$ cat src/rtl/floor_request_latch.sv
// Call-request store and IDLE/UP/DN direction scheduler for an N-floor elevator.
// Optional macro REQ_EDGE_DETECT_EN: buttons latch on rising edges instead of levels. All outputs are levels; no handshake.
module floor_request_latch #(
  parameter int FLOORS = 4,
  parameter int FW     = 2
) (
  input  logic              clk,
  input  logic              reset,
  input  logic [FLOORS-1:0] car_btn,
  input  logic [FLOORS-1:0] hall_up,
  input  logic [FLOORS-1:0] hall_dn,
  input  logic [FW-1:0]     floor,
  input  logic              door_open,
  output logic [FLOORS-1:0] car_req,
  output logic [FLOORS-1:0] up_req,
  output logic [FLOORS-1:0] dn_req,
  output logic [1:0]        dir,
  output logic [FW-1:0]     target,
  output logic              target_vld,
  output logic              pending
);

  typedef enum logic [1:0] {
    IDLE = 2'b00,
    UP   = 2'b01,
    DN   = 2'b10
  } dir_t;

  // Top floor has no up button, ground floor has no down button.
  localparam logic [FLOORS-1:0] UP_MASK  = {1'b0, {(FLOORS-1){1'b1}}};
  localparam logic [FLOORS-1:0] DN_MASK  = {{(FLOORS-1){1'b1}}, 1'b0};
  localparam logic [FW:0]       FLOORS_W = (FW+1)'(FLOORS);

  dir_t              state;
  dir_t              next_dir;
  logic [FW-1:0]     next_target;
  logic              next_vld;
  logic              floor_ok;
  logic [FLOORS-1:0] clr_hot;
  logic [FLOORS-1:0] car_set, up_set, dn_set;
  logic [FLOORS-1:0] up_clr, dn_clr;
  logic [FLOORS-1:0] any_req;
  logic              above, below, here;
  logic [FW-1:0]     up_tgt, dn_tgt;

  assign floor_ok = ({1'b0, floor} < FLOORS_W);

`ifdef REQ_EDGE_DETECT_EN
  logic [FLOORS-1:0] car_prev, up_prev, dn_prev;

  // History cleared in reset so a button held across release latches once.
  always_ff @(posedge clk) begin
    if (reset) begin
      car_prev <= '0;
      up_prev  <= '0;
      dn_prev  <= '0;
    end else begin
      car_prev <= car_btn;
      up_prev  <= hall_up;
      dn_prev  <= hall_dn;
    end
  end

  assign car_set = car_btn & ~car_prev;
  assign up_set  = hall_up & ~up_prev & UP_MASK;
  assign dn_set  = hall_dn & ~dn_prev & DN_MASK;
`else
  assign car_set = car_btn;
  assign up_set  = hall_up & UP_MASK;
  assign dn_set  = hall_dn & DN_MASK;
`endif

  always_comb begin
    clr_hot = '0;
    if (door_open && floor_ok) begin
      for (int f = 0; f < FLOORS; f++) begin
        if (FW'(f) == floor) clr_hot[f] = 1'b1;
      end
    end
  end

  // Hall calls are only answered when the car leaves in their direction.
  assign up_clr = (state != DN) ? clr_hot : '0;
  assign dn_clr = (state != UP) ? clr_hot : '0;

  always_ff @(posedge clk) begin
    if (reset) begin
      car_req <= '0;
      up_req  <= '0;
      dn_req  <= '0;
    end else begin
      car_req <= (car_req | car_set) & ~clr_hot;
      up_req  <= (up_req | up_set) & ~up_clr;
      dn_req  <= (dn_req | dn_set) & ~dn_clr;
    end
  end

  assign any_req = car_req | up_req | dn_req;
  assign pending = |any_req;

  // Descending scan leaves the lowest call above; ascending scan leaves the highest below.
  always_comb begin
    above  = 1'b0;
    below  = 1'b0;
    here   = 1'b0;
    up_tgt = '0;
    dn_tgt = '0;
    for (int f = FLOORS - 1; f >= 0; f--) begin
      if (any_req[f] && (FW'(f) > floor)) begin
        above  = 1'b1;
        up_tgt = FW'(f);
      end
    end
    for (int f = 0; f < FLOORS; f++) begin
      if (any_req[f] && (FW'(f) < floor)) begin
        below  = 1'b1;
        dn_tgt = FW'(f);
      end
      if (any_req[f] && (FW'(f) == floor)) here = 1'b1;
    end
  end

  always_comb begin
    next_dir = IDLE;
    case (state)
      DN:      next_dir = below ? DN : (above ? UP : IDLE);
      default: next_dir = above ? UP : (below ? DN : IDLE);
    endcase
    next_target = '0;
    next_vld    = 1'b0;
    case (next_dir)
      UP: begin
        next_target = up_tgt;
        next_vld    = 1'b1;
      end
      DN: begin
        next_target = dn_tgt;
        next_vld    = 1'b1;
      end
      default: begin
        if (here) begin
          next_target = floor;
          next_vld    = 1'b1;
        end
      end
    endcase
  end

  always_ff @(posedge clk) begin
    if (reset) begin
      state      <= IDLE;
      target     <= '0;
      target_vld <= 1'b0;
    end else if (floor_ok) begin
      state      <= next_dir;
      target     <= next_target;
      target_vld <= next_vld;
    end
  end

  assign dir = state;

endmodule
$ cat config.mk
export PLATFORM = ihp-sg13g2
export DESIGN_NAME = floor_request_latch
export DESIGN_NICKNAME = d
export VERILOG_FILES = /design/src/rtl/floor_request_latch.sv
export SDC_FILE = /design/constraint.sdc
export NUM_CORES = 1
export LEC_CHECK = 0
export BUFFER_PORTS_ARGS = -buffer_cell sg13g2_buf_2
export CELL_PAD_IN_SITES_DETAIL_PLACEMENT = 1
export CELL_PAD_IN_SITES_GLOBAL_PLACEMENT = 1
export CORE_MARGIN = 35
export CORE_UTILIZATION = 38
export CTS_CLUSTER_SIZE = 5
export DETAILED_ROUTE_END_ITERATION = 7
export PLACE_DENSITY = 0.87
export SLEW_MARGIN = 10
export SYNTH_ARGS = -nofsm -noshare
export SYNTH_HDL_FRONTEND = slang
export SYNTH_SLANG_ARGS = --single-unit
$ cat constraint.sdc
create_clock -name clk -period 1 [get_ports clk]
set_input_delay 0.05 -clock clk [delete_from_list [all_inputs] [get_ports clk]]
set_output_delay 0.05 -clock clk [all_outputs]
set_load 0.005 [all_outputs]
==> metrics.md, run 1 <==
| Metric | Value |
|---|---|
| Outcome | `finished clean` |
| Post-layout util | `0.563` |
| Max-fanout violation count | `0` |
| Port bufs | `32` |
| GRT Overall Usage | `0.0338` |
| Root Buffer Master | `buf_2` |
| Final worst slack | `about 0.030 ns` |
| Yosys cell types | `22` |
| Htree depth | `2` |
| Slew margin rel. | `0.932` |
| Ranking of synthesized cells by area | `dfrbpq_1, o21ai_1, a21oi_1, nor3_1, nor2_1` |
| Core Area | `roughly 3900 sq um` |
| Antenna violations before repair | `0` |
| Clock Skew | `roughly 0.0059 ns` |
| Arrival time at the worst endpoint | `between 1 and 1.5 ns` |
| FF+latch count, synth | `17` |
| Buf+Inv Stages, Crit Path | `1` |
| TritonRoute pass-1 iters | `4` |
| Final std cell area, no fill | `about 2200 sq um` |
| Synthesized area | `1600 sq um` |
| Worst Hold Class | `input pin to flop` |
| Routed WL | `around 4.8 mm` |
| Share of the synthesized area in the top cell type | `0.519` |
| DR vias | `940` |
| Worst vdd ir | `~9.2 mV` |
| Antenna-violating nets left | `0` |
| Rows | `16` |
| Drt initial violations | `56` |
| # Taps | `0` |
| Vias in the first global route | `945` |
| Area grow syn2layout | `37.7%` |
| Seq/Total Area, Yosys | `0.519` |
| Detailed placement HPWL | `3.69 mm` |
| Worst-path cell chain | `nor3_2 > buf_1 > nand4_1 > nand3_1 > and3_1 > a21o_1` |
| Pin count of the biggest net entering global routing | `9` |
| Max Cap Viol | `0` |
| Placer Congestion | `~0.52` |
| Synth warn | `1` |
| Yosys top cell by area | `dfrbpq_1` |
| Most common cell in the netlist | `dfrbpq_1` |
| Total CTS buffers | `5` |
| CTS max path bufs | `2` |
| Vias per inst | `5.53` |
| Clk sinks | `17` |
| Clk pin slew, worst setup/hold paths | `0.05 ns` |
| Drt drc | `0` |
| Unrepaired setup endpoints after global routing | `yes` |
| Clk Latency, worst-skew pair | `roughly 0.19 ns` |
| Grt ovf | `0` |
| CTS tree | `built` |
| Leakage | `96.2 nW` |
| DIE AREA | `18200 sq um` |
| Critical path endpoint category | `flop` |
| Final Hold Fails | `0` |
| Crit path max-delay family | `simple AND/OR/NAND/NOR gates` |
| Worst-path fanout max | `4` |
| Syn avg cell area | `between 15 and 20 sq um` |
| Pwr/cell area | `around 680 nW/um^2` |
| Diode count | `0` |
| Biggest cell delay along the critical path | `approximately 0.2 ns` |
| Die Height | `135 um` |
| Register area | `844 sq um` |
| Share of layout cells above drive strength 1 | `0.324` |
| Fin crit period | `between 0.9 and 1 ns` |
| Most frequent cells after synthesis | `dfrbpq_1, o21ai_1, a21oi_1` |
| Worst path required time | `between 1 and 1.5 ns` |
| Fmax | `1030 MHz` |
| Slew @ Worst Pin | `around 0.17 ns` |
| Dpl ws | `around 0.0031 ns` |
| Post-synthesis cell count | `between 100 and 150` |
| Tot Pwr | `1.50 mW` |
| First-pass GRT wire length | `6.48 mm` |
| Fin. max-slew vios | `0` |
| # nets final | `~190` |
| Worst Setup Path Type | `flop to flop` |
| # IOs | `35` |
| Dominant synthesized flop cell | `dfrbpq_1` |
| Endpoints failing setup | `0` |
| Dpl cell area | `between 2000 and 2500 sq um` |
| Final period utilization | `0.970` |
| Die X | `135 um` |
| Routed WL per cell | `~28 um` |
| CP startpoint kind | `flop` |
| Multi-input logic area | `719 sq um` |
| Filler instances | `around 300` |
| R2r setup slk | `between 0.03 and 0.04 ns` |
| Slowest CP cell | `dfrbpq_2` |
| Initial core utilization | `0.409` |
what timing repair did:
item                                    in CTS  in global routing
endpoints found under the setup margin       2                  5
resized for setup                            0                 13
endpoints found under the hold margin        0                  1
setup buffers                                3                  7
pin swaps                                    2                  8
hold buffers                                 0                  1
through the flow:
stage	hold WS (ns)	instances	TNS [ns]
detailed placement	0.221	151	0
finish	0.0475	170	0
global route	0.0366	170	-0.0935
CTS	0.00657	162	0
global placement	0.219	151	0
floorplan	0.103	117	0
sequential cells by signal, indices dropped and copies added, names as in the netlist:
name and count:
car_req 4, dn_req 4, up_req 4, dir 2, target 2, target_vld 1
power by group:
group	internal, mW	switching (mW)
clock	0.108	0.155
sequential	0.973	0.0253
combinational	0.112	0.131
path summary, 6_finish.rpt:
check                                     startpoint               endpoint  cells after the start
worst max register to register  dn_req[0]$_SDFF_PP0_   target[1]$_SDFF_PP0_                      6
worst min register to register  dn_req[0]$_SDFF_PP0_   dn_req[0]$_SDFF_PP0_                      2
worst max-delay path            dn_req[0]$_SDFF_PP0_   target[1]$_SDFF_PP0_                      6
worst min-delay path                      car_btn[3]  car_req[3]$_SDFF_PP0_                      3
cell usage in the layout (no fill, tap or decap), types with 2 or more instances in the layout:
cell and count:
a21oi_1 12, nand4_1 3, inv_1 8, tiehi 17
nand2_1 6, nor3_1 5, o21ai_1 14, and2_1 3
dfrbpq_2 6, or3_1 2, dfrbpq_1 11, a22oi_1 2
nor2_1 7, nand2b_1 3, and3_1 3, nor3_2 4
nand3_1 5, buf_2 43, buf_1 10
cell type report:
type / count / share of cell area
sequential: 17 / 0.382
multi-input combinational: 74 / 0.325
timing repair buffer: 49 / 0.196
tie: 17 / 0.0559
clock buffer: 5 / 0.0205
inverter: 5 / 0.0123
clock inverter: 3 / 0.00740
layer usage:
metal | track usage | wire, um
Metal5 | 0 | 0
Metal2 | 0.0834 | 2610
Metal3 | 0.0549 | 1970
Metal4 | 0 | 189
worst min-delay path, stage by stage:
cell	delay [ns]
buf_2	0.06
nor2_1	0.06
nor3_1	0.04
cell families after synthesis:
group / count (synthesis) / synth area share
AO/OA/AOI/OAI: 29 / 0.169
AND/OR/NAND/NOR: 45 / 0.267
flip-flops: 17 / 0.519
other: 1 / 0.00453
buffers and inverters: 9 / 0.0407
(Power assumes the default switching activity.)
==> inputs of run 2 (changes only) <==
--- a/config.mk
+++ b/config.mk
@@ -10,3 +10,2 @@
 export CELL_PAD_IN_SITES_GLOBAL_PLACEMENT = 1
-export CORE_MARGIN = 35
 export CORE_UTILIZATION = 38
--- a/constraint.sdc
+++ b/constraint.sdc
@@ -3,2 +3,2 @@
 set_output_delay 0.05 -clock clk [all_outputs]
-set_load 0.005 [all_outputs]
+set_load 0.02 [all_outputs]
==> run 2 against run 1 <==
Compared with the run above: the flow now finishes with violations (negative setup slack); sequential cell count unchanged; worst setup slack worse by 0.035 ns; maximum frequency fell by 3.5%; power is 2.6% higher; hold slack got worse by 0.036 ns; routed wire length decreased by 9.9%; sequential power hardly changed; die area down 45%; cell count rose by 1.8%; first-iteration DRC count rose by 16%; clock power rose by 5%; design area down 0.25%.
==> metrics.md, run 2 (synthesized netlist as in run 1, its figures left out) <==
| Metric | Value |
|---|---|
| # nets final | `189` |
| Initial core utilization | `0.412` |
| Port bufs | `32` |
| Fin crit period | `1.00 ns` |
| Reg2Reg Depth | `6` |
| Max-fanout violation count | `0` |
| Grt ovf | `0` |
| Hold Buf Count CTS | `0` |
| Post-layout util | `0.566` |
| Slew @ Worst Pin | `roughly 0.21 ns` |
| Outcome | `complete, but fails checks` |
| P_int | `between 1 and 1.5 mW` |
| Worst path required time | `roughly 1.1 ns` |
| P_sw | `350 uW` |
| Post-route setup TNS | `-0.00724 ns` |
| R2r setup slk | `-0.005 ns` |
| Htree depth | `2` |
| Routed WL | `about 4.3 mm` |
| Worst Setup Path Type | `flop to flop` |
| Hold Path Depth | `2` |
| Comb power frac | `0.174` |
| Switch share | `0.227` |
| Die Height | `100 um` |
| GRT Overall Usage | `0.0618` |
| Detailed placement HPWL | `around 3.2 mm` |
| DIE AREA | `approximately 10000 sq um` |
| Clk Latency, worst-skew pair | `approximately 0.2 ns` |
| Reg power frac | `0.645` |
| Final period utilization | `1.00` |
| Root Buffer Master | `buf_2` |
| Dpl ws | `-0.0140 ns` |
| Routed WL per cell | `around 25 um` |
| Failing checks | `negative setup slack` |
| Share of layout cells above drive strength 1 | `0.301` |
| TritonRoute pass-1 iters | `4` |
| Critical path endpoint category | `flop` |
| Unrepaired setup endpoints after global routing | `yes` |
| Core Area | `3890 sq um` |
| Final worst slack | `-0.00480 ns` |
| Worst Hold Margin | `roughly 0.012 ns` |
| DR vias | `between 900 and 1000` |
| Drt drc | `0` |
| Worst-path fanout max | `4` |
| CP startpoint kind | `flop` |
| Biggest regs | `car_req (4), dn_req (4), up_req (4)` |
| Die X | `around 100 um` |
| Drt initial violations | `between 60 and 70` |
| Antenna-violating nets left | `0` |
| Leakage | `98.3 nW` |
| Slew margin rel. | `0.918` |
| Pin count of the biggest net entering global routing | `9` |
| Clk pin slew, worst setup/hold paths | `approximately 0.07 ns` |
| Vias per inst | `5.40` |
| Arrival time at the worst endpoint | `1.07 ns` |
| Vias in the first global route | `958` |
| Antenna violations before repair | `0` |
| # IOs | `35` |
| First-pass GRT wire length | `between 6 and 7 mm` |
| Worst Hold End | `target[0]$_SDFF_PP0_` |
| Diode count | `0` |
| Multi-input logic area | `~700 sq um` |
| Endpoints failing setup | `2` |
| Total CTS buffers | `5` |
| Area grow syn2layout | `37.3%` |
| Rows | `16` |
| Register area | `around 850 sq um` |
| Placer Congestion | `between 0.5 and 0.6` |
| Pwr/cell area | `~700 nW/um^2` |
| Worst vdd ir | `between 5 and 6 mV` |
| Clk sinks | `17` |
| Worst Hold Class | `input pin to flop` |
| Clock power share | `0.180` |
| Final Hold Fails | `0` |
| CTS max path bufs | `2` |
| R2R Path Start | `car_req[1]$_SDFF_PP0_` |
| Hold Crit Start | `reset` |
| R2R Path End | `target[1]$_SDFF_PP0_` |
| CTS tree | `built` |
| Filler instances | `286` |
| # Taps | `0` |
| Commonest non-fill, non-tap cell in the layout | `buf_2` |
| Most frequent cells in the layout | `buf_2, tiehi, buf_1` |
| Max Cap Viol | `0` |
| Fmax | `995 MHz` |
| Clock Skew | `approximately 0.014 ns` |
| Fin. max-slew vios | `0` |
run 2: worst max-delay path by stage:
stage / startpoint / endpoint / slack [ns] / cells after the start
after floorplan: dn_req[1]$_SDFF_PP0_ / target_vld$_SDFF_PP0_ / 0.04 / 4
after global placement: dn_req[1]$_SDFF_PP0_ / dir[1]$_SDFF_PP0_ / 0.06 / 6
after detailed placement: dn_req[1]$_SDFF_PP0_ / dir[1]$_SDFF_PP0_ / -0.01 / 6
after CTS: car_req[1]$_SDFF_PP0_ / pending / 0.003 / 5
after global routing: car_req[1]$_SDFF_PP0_ / target[1]$_SDFF_PP0_ / -0.10 / 6
final: car_req[1]$_SDFF_PP0_ / target[1]$_SDFF_PP0_ / -0.005 / 6
run 2: layout make-up:
class,count,share of cell area
Multi-Input combinational cell,74,0.318
Clock buffer,5,0.0206
Sequential cell,17,0.384
Clock inverter,3,0.00741
Timing Repair Buffer,52,0.202
Inverter,5,0.0124
Tie cell,17,0.0560
run 2: what timing repair did:
item / CTS / global route
gates resized for setup: 2 / 8
setup buffers: 5 / 5
pin swaps: 2 / 5
setup endpoints to repair: 3 / 5
run 2: power by group through the flow:
stage / Clock [mW] / Combinational, mW / Sequential, mW
2_1_floorplan: 0 / 0.113 / 1.03
3_3_place_gp: 0 / 0.233 / 1.00
3_5_place_dp: 0 / 0.239 / 1.01
4_1_cts: 0.286 / 0.253 / 0.992
5_1_grt: 0.312 / 0.297 / 0.998
6_report: 0.278 / 0.269 / 0.996
run 2: critical path, stage by stage (launching register included):
cell      delay, ns
dfrbpq_2       0.20
nor3_2         0.12
buf_2          0.13
buf_1          0.11
nor3_1         0.05
nor3_1         0.13
a21o_1         0.15
run 2: metrics by stage:
| stage | power, mW | cell area [sq um] | instances |
|---|---|---|---|
| after floorplan | 1.14 | 1720 | 117 |
| after global placement | 1.24 | 2050 | 155 |
| after detailed placement | 1.25 | 2050 | 155 |
| after CTS | 1.53 | 2150 | 168 |
| after global routing | 1.61 | 2200 | 173 |
| final | 1.54 | 2200 | 173 |
run 2: routing by layer:
| metal | up-vias | wire length [um] | GRT usage |
|---|---|---|---|
| Metal5 | - | 0 | 0 |
| Metal2 | 411 | 2480 | 0.174 |
| Metal3 | 31 | 1640 | 0.0844 |
| Metal1 | 493 | - | - |
| Metal4 | 0 | 178 | 0 |
